## src/rtl/dot_matrix_scheduler_if.sv

```systemverilog
// Signal bundle between the parking controller and the dot-matrix display scheduler.
// The master drives power/occupancy/car events; the slave returns scan/enable/digit/busy.
interface dot_matrix_scheduler_if;
    logic       power;
    logic [3:0] free_cnt;
    logic       car_in;
    logic       car_out;
    logic [2:0] scan_cnt;
    logic       enable;
    logic [3:0] num;
    logic       busy;

    modport master (
        output power, free_cnt, car_in, car_out,
        input  scan_cnt, enable, num, busy
    );

    modport slave (
        input  power, free_cnt, car_in, car_out,
        output scan_cnt, enable, num, busy
    );
endinterface

```

## src/rtl/dot_matrix_scheduler.sv

```systemverilog
// Row-scan, digit latch and blink scheduler for the free-space dot-matrix sign.
// Digit and blink phase only change on frame boundaries so the matrix never tears.
module dot_matrix_scheduler #(
    parameter int unsigned SCAN_DIV     = 4,
    parameter int unsigned BLINK_FRAMES = 4,
    parameter int unsigned EVENT_BLINKS = 3
) (
    input  logic                    clk,
    input  logic                    rst_n,
    dot_matrix_scheduler_if.slave   bus
);
    localparam int unsigned DW = (SCAN_DIV > 1)     ? $clog2(SCAN_DIV)     : 1;
    localparam int unsigned FW = (BLINK_FRAMES > 1) ? $clog2(BLINK_FRAMES) : 1;
    localparam int unsigned HW = $clog2(2 * EVENT_BLINKS);

    localparam logic [DW-1:0] DIV_LAST   = DW'(SCAN_DIV - 1);
    localparam logic [FW-1:0] FRAME_LAST = FW'(BLINK_FRAMES - 1);
    localparam logic [HW-1:0] HALF_LAST  = HW'(2 * EVENT_BLINKS - 1);

    typedef enum logic [1:0] {
        OFF      = 2'd0,
        SHOW     = 2'd1,
        ANNOUNCE = 2'd2,
        FULL     = 2'd3
    } state_t;

    state_t        state;
    state_t        state_next;

    logic [DW-1:0] div_cnt;
    logic [2:0]    scan_cnt;
    logic [3:0]    num;
    logic [FW-1:0] frame_cnt;
    logic [HW-1:0] half_cnt;
    logic          phase;

    logic          scanning;
    logic          frame_tick;
    logic          car_event;
    logic          announce_done;
    logic          blink_clear;
    logic          blink_state;
    logic          enable_d;
    logic          busy_d;
    logic [3:0]    free_clamped;

    assign scanning      = bus.power && (state != OFF);
    assign frame_tick    = scanning && (div_cnt == DIV_LAST) && (scan_cnt == 3'd7);
    assign car_event     = bus.power && (bus.car_in || bus.car_out);
    assign announce_done = frame_tick && (frame_cnt == FRAME_LAST) && (half_cnt == HALF_LAST);
    assign free_clamped  = (bus.free_cnt > 4'd9) ? 4'd9 : bus.free_cnt;
    assign blink_state   = (state == ANNOUNCE) || (state == FULL);

    // Any state change, and any event seen while announcing, restarts the blink sequence.
    assign blink_clear   = (state_next != state) || ((state == ANNOUNCE) && car_event);

    always_ff @(posedge clk or negedge rst_n) begin
        if (!rst_n) begin
            state <= OFF;
        end else begin
            state <= state_next;
        end
    end

    always_comb begin
        state_next = state;
        enable_d   = 1'b0;
        busy_d     = 1'b0;
        if (!bus.power) begin
            state_next = OFF;
        end else begin
            unique case (state)
                OFF: state_next = SHOW;
                SHOW: begin
                    if (car_event) begin
                        state_next = ANNOUNCE;
                    end else if (frame_tick && (bus.free_cnt == 4'd0)) begin
                        state_next = FULL;
                    end
                end
                ANNOUNCE: begin
                    if (car_event) begin
                        state_next = ANNOUNCE;
                    end else if (announce_done) begin
                        state_next = (bus.free_cnt == 4'd0) ? FULL : SHOW;
                    end
                end
                FULL: begin
                    if (car_event) begin
                        state_next = ANNOUNCE;
                    end else if (frame_tick && (bus.free_cnt != 4'd0)) begin
                        state_next = SHOW;
                    end
                end
                default: state_next = OFF;
            endcase
        end

        unique case (state)
            SHOW:     enable_d = 1'b1;
            ANNOUNCE: begin
                enable_d = phase;
                busy_d   = 1'b1;
            end
            FULL:     enable_d = phase;
            default:  enable_d = 1'b0;
        endcase
    end

    always_ff @(posedge clk or negedge rst_n) begin
        if (!rst_n) begin
            div_cnt  <= '0;
            scan_cnt <= '0;
        end else if (!scanning) begin
            div_cnt  <= '0;
            scan_cnt <= '0;
        end else if (div_cnt == DIV_LAST) begin
            div_cnt  <= '0;
            scan_cnt <= scan_cnt + 3'd1;
        end else begin
            div_cnt  <= div_cnt + DW'(1);
        end
    end

    // Digit is loaded at power-up and otherwise only at frame boundaries.
    always_ff @(posedge clk or negedge rst_n) begin
        if (!rst_n) begin
            num <= '0;
        end else if (((state == OFF) && bus.power) || frame_tick) begin
            num <= free_clamped;
        end
    end

    always_ff @(posedge clk or negedge rst_n) begin
        if (!rst_n) begin
            frame_cnt <= '0;
            half_cnt  <= '0;
            phase     <= 1'b0;
        end else if (blink_clear) begin
            frame_cnt <= '0;
            half_cnt  <= '0;
            phase     <= 1'b0;
        end else if (frame_tick && blink_state) begin
            if (frame_cnt == FRAME_LAST) begin
                frame_cnt <= '0;
                half_cnt  <= half_cnt + HW'(1);
                phase     <= ~phase;
            end else begin
                frame_cnt <= frame_cnt + FW'(1);
            end
        end
    end

    assign bus.scan_cnt = scan_cnt;
    assign bus.num      = num;
    assign bus.enable   = enable_d;
    assign bus.busy     = busy_d;
endmodule
```

## src/flat_wrapper.sv

```systemverilog
// flat-port wrapper written by rule: the top's interface ports become plain ports
module dot_matrix_scheduler_flat 
#(
    parameter int unsigned SCAN_DIV     = 4,
    parameter int unsigned BLINK_FRAMES = 4,
    parameter int unsigned EVENT_BLINKS = 3
)
  (clk, rst_n, bus_power, bus_free_cnt, bus_car_in, bus_car_out, bus_scan_cnt, bus_enable, bus_num, bus_busy);
  dot_matrix_scheduler_if bus_i ();
  input  logic clk;
  input  logic rst_n;
  input wire logic [$bits(bus_i.power)-1:0] bus_power;
  input wire logic [$bits(bus_i.free_cnt)-1:0] bus_free_cnt;
  input wire logic [$bits(bus_i.car_in)-1:0] bus_car_in;
  input wire logic [$bits(bus_i.car_out)-1:0] bus_car_out;
  output wire logic [$bits(bus_i.scan_cnt)-1:0] bus_scan_cnt;
  output wire logic [$bits(bus_i.enable)-1:0] bus_enable;
  output wire logic [$bits(bus_i.num)-1:0] bus_num;
  output wire logic [$bits(bus_i.busy)-1:0] bus_busy;
  assign bus_i.power = bus_power;
  assign bus_i.free_cnt = bus_free_cnt;
  assign bus_i.car_in = bus_car_in;
  assign bus_i.car_out = bus_car_out;
  assign bus_scan_cnt = bus_i.scan_cnt;
  assign bus_enable = bus_i.enable;
  assign bus_num = bus_i.num;
  assign bus_busy = bus_i.busy;
  dot_matrix_scheduler #(.SCAN_DIV(SCAN_DIV), .BLINK_FRAMES(BLINK_FRAMES), .EVENT_BLINKS(EVENT_BLINKS)) u_core (.clk(clk), .rst_n(rst_n), .bus(bus_i));
endmodule
```

## config.mk

```make
export PLATFORM = asap7
export DESIGN_NAME = dot_matrix_scheduler_flat
export DESIGN_NICKNAME = d
export VERILOG_FILES = /design/src/rtl/dot_matrix_scheduler_if.sv /design/src/rtl/dot_matrix_scheduler.sv /design/src/flat_wrapper.sv
export SDC_FILE = /design/constraint.sdc
export NUM_CORES = 1
export LEC_CHECK = 0
export ABC_AREA = 1
export BUFFER_PORTS_ARGS = -buffer_cell BUFx2_ASAP7_75t_R
export CORE_UTILIZATION = 51
export CORNER = BC
export CTS_CLUSTER_DIAMETER = 40
export CTS_CLUSTER_SIZE = 14
export DETAILED_ROUTE_END_ITERATION = 12
export HOLD_SLACK_MARGIN = 6.0
export PLACE_DENSITY = 0.8
export SKIP_LAST_GASP = 1
export SLEW_MARGIN = 20
export SYNTH_ARGS = -nofsm -noshare
export SYNTH_HDL_FRONTEND = slang
export SYNTH_SLANG_ARGS = --single-unit
export TNS_END_PERCENT = 1
```

## constraint.sdc

```tcl
# times in ps, capacitances in fF
create_clock -name clk -period 223 [get_ports clk]
set_input_delay 22.3 -clock clk [delete_from_list [all_inputs] [get_ports clk]]
set_output_delay 22.3 -clock clk [all_outputs]
set_load 0.5 [all_outputs]
```

==> results.tsv, run 1 <==
stage	metric	value	unit
clocking	insertion_delay	33	ps
global_route	grt_pass1_wl	498	um
timing	slew_viol_final	0	
timing	fin_skew	2.404	ps
yosys	yosysSeqAreaShare	37.84	%
yosys	ys.flop_type	DFFASRHQNx1	
layout	final_util	65.90	%
timing	setup_violations	0	
routing	drtPass1Iterations	3	
die	dieArea	60.50	um^2
min_path	worstHoldStart	bus_free_cnt[1]	
critical_path	path_class	flip-flop to flip-flop	
yosys	synth.avg_cell_area	0.1300	um^2
critical_path	rrSetupSlack	8	ps
placed_design	gp_congestion	0.4776	
layout	layout_commonest_cell	BUFx2	
clocking	h-tree-depth	1	
layout	multi_input_area	9.010	um^2
run	drv_cap	0	
routing	route.detailed.wl_per_inst	1.330	um
layout	drive_gt1_share	33.52	%
clocking	clock-sinks	17	
layout	n_fill_cell	180	
critical_path	path_max_fanout	8	
timing	max_freq	4.644	GHz
critical_path	arrival	247	ps
routing	drtIter0Drc	14	
layout	fin_nets	189	
timing	finalHoldViolations	0	
yosys	syn_area	17.03	um^2
critical_path	worstRegToRegCells	11	
timing	finalCriticalPeriod	215.3	ps
clocking	cts_setup_buffers	0	
die	die_x	7.778	um
clocking	clk_pin_slew	22	ps
routing	vias	1185	
critical_path	endpoint_kind	flip-flop	
routing	drc	0	
routing	wl	294	um
clocking	cts_tree	built	
die	ioPinCount	18	
power	power_leakage	10.23	nW
timing	period_share	96.57	%
die	start_util	52.47	%
yosys	ys_ff_latch	17	
critical_path	start_kind	flip-flop	
global_route	grt_max_degree	13	
placed_design	port_buffers	17	
clocking	max-clock-path-buffers	2	
yosys	yosysWarnings	1	
routing	routed_via_density	5.362	
critical_path	r2r_end	u_core.frame_cnt[0]	
min_path	holdPathEnd	u_core.bus.num[1]	
power	cellPowerDensity	10060	nW/um^2
clocking	cts_buffers	3	
layout	diodes	0	
timing	relSlewSlack	82.42	%
yosys	synth.distinct_cells	25	
routing	drtAntennaViolNets	0	
yosys	synthArstFlopShare	100.0	%
timing	tightest_slew	56.25	ps
critical_path	r2r-start	u_core.state[1]	
die	core-area	32.46	um^2
timing	rsz0062_at_grt	false	
die	row_count	21	
global_route	grt_pass1_vias	1183	
global_route	grtUsageTotal	6.575	%
timing	final.setup.tns	0	ps
die	die_h	7.778	um
yosys	postSynthCellCount	131	
global_route	grt.overflow.total	0	
critical_path	worstPathRequired	254	ps
layout	regArea	6.444	um^2
min_path	hp-class	input pin to flip-flop	
clocking	ctsRootBufferMaster	BUFx2	
placed_design	hpwl	246.1	um
min_path	holdPathStages	3	
layout	syn_to_final_growth	25.60	%
status	status	completed	
layout	final_cell_mix	28 x BUFx2, 24 x INVx1, 17 x DFFASRHQNx1, 17 x TIEHIx1, 15 x NOR2x1	
power	vdd_drop_max	6.692	mV
-- worst max path at each step --
stage	from	endpoint	slack (ps)	cells past startpoint
2_1_floorplan	u_core.state[0]	u_core.half_cnt[0]	2	8
3_5_place_dp	u_core.div_cnt[0]	u_core.frame_cnt[0]	7	10
4_1_cts	u_core.div_cnt[0]	u_core.frame_cnt[0]	3	10
5_1_grt	u_core.frame_cnt[0]	u_core.half_cnt[1]	1	8
6_report	u_core.state[1]	u_core.frame_cnt[0]	8	11
3_3_place_gp	u_core.frame_cnt[0]	u_core.half_cnt[0]	13	8
-- final cells by class --
type	instances	area share [%]
clock buffer	4	1.363
inverter	29	6.544
multi-input combinational	82	42.13
sequential	17	30.13
tap	42	5.726
tie	17	3.476
timing repair buffer	30	10.63
-- worst max-delay path, cell delays in order, from the launching register on --
cell and delay, ps:
DFFASRHQNx1 47, BUFx3 24, INVx2 14, AOI21x1 15
INVx1 10, OAI21x1 11, NOR2x1 9, OAI21x1 17
XOR2x1 22, NOR2x2 16, AOI21x1 15, NOR2x2 10
-- where the power goes --
group | switching (W) | internal (W) | total, W
Clock | 0.0000362 | 0.0000240 | 0.0000602
Sequential | 0.00000478 | 0.0000806 | 0.0000854
Combinational | 0.0000413 | 0.0000282 | 0.0000695
Total | 0.0000823 | 0.000133 | 0.000215
-- metal layers --
metal	part of all wire [%]	vias to the layer above	track usage, %	wire [um]
M1	-	481	-	-
M2	37	650	13.05	109
M3	53	38	15.25	156
M4	5.4	16	1.471	16
M5	4.1	0	2.035	12
M6	0	0	0	0
M7	0	-	0	0
-- state kept, by name, summed over array words and instances, names as in the netlist --
| name | count |
|---|---|
| u_core.phase | 1 |
| u_core.bus.num | 4 |
| u_core.half_cnt | 3 |
| u_core.bus.scan_cnt | 3 |
| u_core.state | 2 |
| u_core.frame_cnt | 2 |
| u_core.div_cnt | 2 |
-- cell families (layout without fill, tap and decap cells) --
family	after synthesis	in the layout	share of synthesized area, %
AOI/OAI and AO/OA	30	30	19.35
xor gates and xnor gates	2	2	1.969
buffers and inverters	31	63	9.760
DFF	17	17	37.84
other	1	17	0.2568
and+or+nand+nor	50	50	30.82
-- Yosys cell counts (2+ instances only) --
cell type	instances	area share, %
AOI21x1	11	7.5
INVx1	24	6.2
NOR2x1	15	7.7
NAND3x2	2	3.4
INVx2	3	1.0
AO32x1	2	1.4
NAND2x1	12	6.2
NOR2x2	5	4.3
DFFASRHQNx1	17	38
OA21x2	4	2.4
AND3x2	2	1.2
AND2x2	4	2.1
AND3x1	6	3.1
OAI21x1	8	5.5
OR2x2	2	1.0
AO21x1	5	2.6
-- per-stage QoR --
stage | std cells | hold WS [ps] | area [um^2] | total power (W) | worst slack [ps]
floorplan | 147 | 5.397 | 17.73 | 0.0001377 | 2.315
global placement | 210 | 29.34 | 20.46 | 0.0001538 | 13.13
detailed placement | 210 | 29.82 | 20.46 | 0.0001552 | 7.334
CTS | 221 | 10.97 | 21.26 | 0.0002171 | 3.273
global route | 221 | 10.84 | 21.39 | 0.0002226 | 1.350
finish | 221 | 11.73 | 21.39 | 0.0002151 | 7.657
-- what timing repair did --
| item | CTS | global route |
|---|---|---|
| hold buffers | 7 | 0 |
| resized for setup | 0 | 1 |
| setup endpoints to repair | 0 | 1 |
| endpoints found under the hold margin | 20 | 0 |
No activity file was read; power rests on OpenSTA's default activity.
==> inputs of run 2 (changes only) <==
--- a/config.mk
+++ b/config.mk
@@ -6,12 +6,12 @@
 export NUM_CORES = 1
 export LEC_CHECK = 0
 export ABC_AREA = 1
-export BUFFER_PORTS_ARGS = -buffer_cell BUFx2_ASAP7_75t_R
-export CORE_UTILIZATION = 51
+export CORE_UTILIZATION = 55
 export CORNER = BC
 export CTS_CLUSTER_DIAMETER = 40
 export CTS_CLUSTER_SIZE = 14
 export DETAILED_ROUTE_END_ITERATION = 12
+export DONT_BUFFER_PORTS = 1
 export HOLD_SLACK_MARGIN = 6.0
 export PLACE_DENSITY = 0.8
 export SKIP_LAST_GASP = 1
==> run 2 against run 1 <==
Final cell count shrank 6.8%; cell area shrank 4.0%; routed wire length grew 3.7%; power grew 9.1%; worst setup slack lost 2.9 ps; utilization grew 3.2 points; first-iteration DRC count grew 100%; largest cell class unchanged; highest routed layer unchanged.
==> results.tsv, run 2 (synthesis gave the netlist of run 1 again) <==
stage	metric	value	unit
layout	syn_to_final_growth	20.64	%
layout	final_cell_mix	24 x INVx1, 17 x DFFASRHQNx1, 17 x TIEHIx1, 15 x NOR2x1, 14 x BUFx2	
critical_path	arrival	239	ps
routing	route.detailed.wl_per_inst	1.481	um
layout	drive_gt1_share	28.31	%
clocking	clk_pin_slew	22	ps
power	cellPowerDensity	11420	nW/um^2
power	p_switching	0.00008239	W
global_route	grt.overflow.total	0	
timing	tightest_slew	56.32	ps
routing	routed_via_density	5.592	
layout	fin_cells	206	
clocking	max-clock-path-buffers	2	
clocking	cts_buffers	3	
global_route	grtUsageTotal	6.744	%
timing	relSlewSlack	82.40	%
placed_design	hpwl	236	um
layout	regMostFlops	u_core.bus.num	
timing	rsz0062_at_grt	true	
run	drv_cap	0	
layout	largest_register_ffs	4	
layout	layout_commonest_cell	INVx1	
power	p_int	0.0001523	W
power	clkPwrFrac	36.7	%
layout	fin_nets	176	
power	power_frac_comb	27.0	%
die	row_count	20	
die	ioPinCount	18	
clocking	ctsRootBufferMaster	BUFx2	
status	status	completed	
global_route	m3_usage	14.71	%
timing	max_freq	4.582	GHz
clocking	insertion_delay	33	ps
critical_path	start_kind	flip-flop	
layout	n_fill_cell	164	
placed_design	placed_cells	190	
power	power_leakage	9.773	nW
routing	drtAntennaViolNets	0	
clocking	clock-sinks	17	
critical_path	crit_path_cell_trace	AOI21x1, NAND3x2, NOR2x2, AOI21x1, OAI21x1, XOR2x1, NOR2x2, AND3x2	
global_route	busiest_layer	M3	
routing	drtPass1Iterations	2	
global_route	grt_pass1_vias	1148	
die	die_h	7.564	um
routing	drtIter0Drc	28	
timing	fin_skew	2.819	ps
die	core-area	29.74	um^2
critical_path	endpoint_kind	flip-flop	
routing	drc	0	
timing	finalCriticalPeriod	218.2	ps
layout	fin_area	20.54	um^2
timing	slew_viol_final	0	
timing	finalHoldViolations	0	
global_route	m2_usage	14.08	%
die	die_x	7.564	um
timing	period_share	97.86	%
routing	wl	305	um
critical_path	slowest_stage	DFFASRHQNx1	
placed_design	pre_cts_slack	3.134	ps
critical_path	cp_num_buf_inv	0	
critical_path	path_max_fanout	6	
clocking	h-tree-depth	1	
power	power_frac_seq	36.3	%
global_route	grtUsagem4	2.423	%
critical_path	crit_family	simple AND/OR/NAND/NOR gates	
placed_design	placed_cell_area	19.07	um^2
min_path	hp-class	input pin to flip-flop	
die	dieArea	57.21	um^2
placed_design	gp_congestion	0.4857	
die	start_util	57.25	%
critical_path	worstPathRequired	244	ps
timing	setup_violations	0	
layout	diodes	0	
layout	multi_input_area	9.010	um^2
layout	top_regs	u_core.bus.num x4, u_core.bus.scan_cnt x3, u_core.half_cnt x3	
placed_design	port_buffers	0	
layout	regArea	6.444	um^2
power	p_sw_share	35.10	%
global_route	grt_max_degree	18	
power	vdd_drop_max	7.077	mV
critical_path	critPathMaxStageDelay	48	ps
timing	layout_setup_ws	4.774	ps
critical_path	path_class	flip-flop to flip-flop	
clocking	cts_tree	built	
routing	vias	1152	
global_route	grt_pass1_wl	509	um
layout	final_util	69.07	%
run 2: cell count changes in the layout (fill, tap and decap cells not counted), sizes merged:
| cell | previous run | this run |
|---|---|---|
| BUF | 34 | 21 |
run 2: per-stage QoR:
step	hold WS, ps	setup TNS [ps]	total power, W
final	9.001	0	0.0002347
after global routing	9.016	-2.630	0.0002426
after CTS	8.639	0	0.0002359
after detailed placement	5.804	0	0.0001419
after global placement	5.896	0	0.0001409
after floorplan	5.397	0	0.0001377
run 2: area by class of cell:
class | instances | area share [%]
multi-input cells | 82 | 43.86
flip-flops and latches | 17 | 31.37
inverters | 29 | 6.813
repair buffers | 17 | 6.458
well taps | 40 | 5.678
tie cells | 17 | 3.620
clock buffers | 4 | 2.200
run 2: layer usage:
metal  vias up  wire length (um)
M5           0                 6
M7           -                 0
M3          65               164
M2         624               101
M4           9                32
M1         454                 -
M6           0                 0
run 2: worst min-delay path, cell delays in order:
cell	delay (ps)
AND3x1	12
INVx1	10
OAI21x1	10
run 2: what timing repair did:
action,4_1_cts,5_1_grt
endpoints found under the setup margin,0,5
setup buffers,0,1
hold buffers,11,0
resized for setup,0,1
hold endpoints to repair,24,0
run 2: worst paths after layout:
path / end / start / slack, ps / cells past startpoint
hold / removal: u_core.state[0] / bus_power / 9 / 3
hold reg to reg: u_core.bus.num[3] / u_core.bus.num[3] / 39 / 1
max in group asynchronous: u_core.bus.scan_cnt[2] / rst_n / 193 / 3
setup / recovery: u_core.half_cnt[1] / u_core.state[1] / 5 / 8
min in group asynchronous: u_core.phase / rst_n / 16 / 3
setup reg to reg: u_core.half_cnt[1] / u_core.state[1] / 5 / 8
run 2: power by group through the flow:
stage,clock network (W),logic [W],registers (W)
detailed placement,0,0.0000542,0.0000877
global route,0.0000904,0.0000666,0.0000857
CTS,0.0000873,0.0000633,0.0000853
floorplan,0,0.0000495,0.0000882
global placement,0,0.0000534,0.0000876
finish,0.0000861,0.0000634,0.0000851
==> inputs of run 3 (changes only) <==
--- a/config.mk
+++ b/config.mk
@@ -6,6 +6,7 @@
 export NUM_CORES = 1
 export LEC_CHECK = 0
 export ABC_AREA = 1
+export CORE_MARGIN = 1.2
 export CORE_UTILIZATION = 55
 export CORNER = BC
 export CTS_CLUSTER_DIAMETER = 40
==> run 3 against run 2 <==
Cell area grew 1.7%; sequential share of layout area shrank 0.53 points; power is 9.3% lower; maximum frequency rose by 0.24%; hold slack worse by 0.68 ps; clock power decreased by 26%; global-route usage is 0.54 points lower; clock-buffer cell count fell by 1; first-iteration DRC count rose by 140%; register-to-register slack is essentially flat; final cell count grew 2.4%; largest power group is now registers; sequential cell count unchanged.
==> results.tsv, run 3 (synthesis gave the netlist of run 1 again) <==
stage	metric	value	unit
status	status	completed	
layout	top_regs	u_core.bus.num x4, u_core.bus.scan_cnt x3, u_core.half_cnt x3	
critical_path	worstRegToRegCells	10	
layout	n_fill_cell	158	
routing	route.detailed.wl_per_inst	1.441	um
global_route	grt_max_degree	18	
critical_path	r2r_end	u_core.frame_cnt[0]	
placed_design	gp_congestion	0.4994	
die	dieArea	63.43	um^2
timing	slew_viol_final	0	
routing	drtPass1Iterations	4	
power	clkPwrFrac	29.8	%
critical_path	worstPathRequired	254	ps
power	power_leakage	10.40	nW
global_route	grt.overflow.total	0	
timing	fin_skew	2.624	ps
critical_path	arrival	249	ps
critical_path	cp_common_cell	NOR2x2	
clocking	clock-sinks	17	
min_path	hp-class	input pin to flip-flop	
clocking	cts_buffers	3	
die	die_x	7.964	um
clocking	cts_tree	built	
clocking	h-tree-depth	1	
die	ioPinCount	18	
routing	wl_m4	34	um
run	drv_cap	0	
layout	final_cell_mix	24 x INVx1, 17 x DFFASRHQNx1, 17 x TIEHIx1, 15 x NOR2x1, 14 x BUFx2	
timing	period_share	97.63	%
power	p_switching	0.00008677	W
timing	setup_violations	0	
routing	wl	304	um
power	p_int	0.0001262	W
power	cellPowerDensity	10190	nW/um^2
power	power_frac_comb	30.2	%
timing	rsz0062_at_grt	true	
critical_path	crit_path_cell_trace	NOR2x1, NAND3x2, NOR2x2, OAI21x1, NOR2x1, OAI21x1, XOR2x1, NOR2x2, AOI21x1, NOR2x2	
layout	multi_input_area	9.010	um^2
clocking	ctsRootBufferMaster	BUFx2	
routing	dr_wl_m3	159	um
timing	relSlewSlack	82.53	%
die	row_count	20	
timing	finalCriticalPeriod	217.7	ps
routing	drt-m2-wl	102	um
global_route	grt_pass1_wl	490	um
routing	drtAntennaViolNets	0	
die	start_util	57.25	%
placed_design	placed_cells	189	
placed_design	placed_cell_area	18.98	um^2
critical_path	start_kind	flip-flop	
layout	fin_area	20.89	um^2
critical_path	rrSetupSlack	5	ps
placed_design	port_buffers	0	
layout	regMostFlops	u_core.bus.num	
power	power_frac_seq	40.0	%
timing	finalHoldViolations	0	
clocking	max-clock-path-buffers	2	
routing	routed_via_density	5.436	
layout	layout_commonest_cell	INVx1	
critical_path	cp-startpoint	u_core.bus.scan_cnt[0]	
timing	tightest_slew	55.89	ps
global_route	grt_pass1_vias	1124	
layout	drive_gt1_share	30.41	%
placed_design	hpwl	230.5	um
critical_path	r2r-start	u_core.bus.scan_cnt[0]	
routing	drtIter0Drc	66	
layout	syn_to_final_growth	22.69	%
power	p_sw_share	40.75	%
critical_path	critPathMaxStageDelay	54	ps
critical_path	path_max_fanout	6	
layout	largest_register_ffs	4	
critical_path	path_class	flip-flop to flip-flop	
timing	max_freq	4.593	GHz
critical_path	crit_end	u_core.frame_cnt[0]	
clocking	clk_pin_slew	25	ps
clocking	insertion_delay	34	ps
die	die_h	7.964	um
critical_path	slowest_stage	DFFASRHQNx1	
layout	regArea	6.444	um^2
timing	final.setup.tns	0	ps
routing	vias	1147	
power	vdd_drop_max	5.542	mV
global_route	grtUsageTotal	6.206	%
layout	fin_cells	211	
layout	fin_nets	181	
die	core-area	29.74	um^2
routing	drc	0	
layout	diodes	0	
critical_path	endpoint_kind	flip-flop	
-- run 3: cell type report --
type	instances	area share [%]
sequential	17	30.84
tap	40	5.583
tie	17	3.559
clock buffer	3	1.047
clock inverter	1	0.4187
multi-input combinational	82	43.13
timing repair buffer	22	8.723
inverter	29	6.699
-- run 3: layer usage --
layer  vias up  part of all wire, %  GRT usage (%)
M2         611                   34          12.71
M5           0                  2.6          1.739
M6           0                    0              0
M3          61                   52          13.26
M4          10                   11          2.371
M7           -                    0              0
M1         465                    -              -
-- run 3: power groups by stage --
stage | combinational, W | clock [W] | sequential, W
after CTS | 0.0000632 | 0.0000637 | 0.0000854
after global routing | 0.0000681 | 0.0000683 | 0.0000857
after floorplan | 0.0000495 | 0 | 0.0000882
after detailed placement | 0.0000541 | 0 | 0.0000878
after global placement | 0.0000536 | 0 | 0.0000876
final | 0.0000643 | 0.0000634 | 0.0000852
-- run 3: worst max-delay path: cells and delay by family (launching register included) --
| family | cells | cell delay (ps) |
|---|---|---|
| xor+xnor | 1 | 22 |
| flops | 1 | 54 |
| simple gates | 6 | 91 |
| compound gates | 3 | 43 |
-- run 3: how the worst min path moves through the flow --
stage / start / to / slack, ps / cells past startpoint
after floorplan: rst_n / u_core.bus.num[0] / 5 / 0
final: bus_free_cnt[2] / u_core.bus.num[2] / 8 / 3
after detailed placement: rst_n / u_core.bus.num[3] / 6 / 0
after global routing: bus_free_cnt[2] / u_core.bus.num[2] / 7 / 3
after CTS: bus_power / u_core.state[1] / 8 / 3
after global placement: rst_n / u_core.half_cnt[2] / 6 / 0
-- run 3: what timing repair did --
action,in CTS,in global routing
setup endpoints to repair,1,4
setup buffers,1,6
hold buffers,11,0
gates resized for setup,0,2
gates cloned,0,0
pin swaps,0,4
hold endpoints to repair,24,0
-- run 3: through the flow --
stage	setup slack, ps	hold slack (ps)	util [%]	total power (W)
5_1_grt	-1.506	7.159	70.25	0.0002221
4_1_cts	6.130	8.335	67.84	0.0002123
2_1_floorplan	2.315	5.397	-	0.0001377
3_5_place_dp	2.447	5.764	63.82	0.0001419
6_report	5.286	8.320	70.25	0.0002130
3_3_place_gp	8.232	5.873	63.82	0.0001411
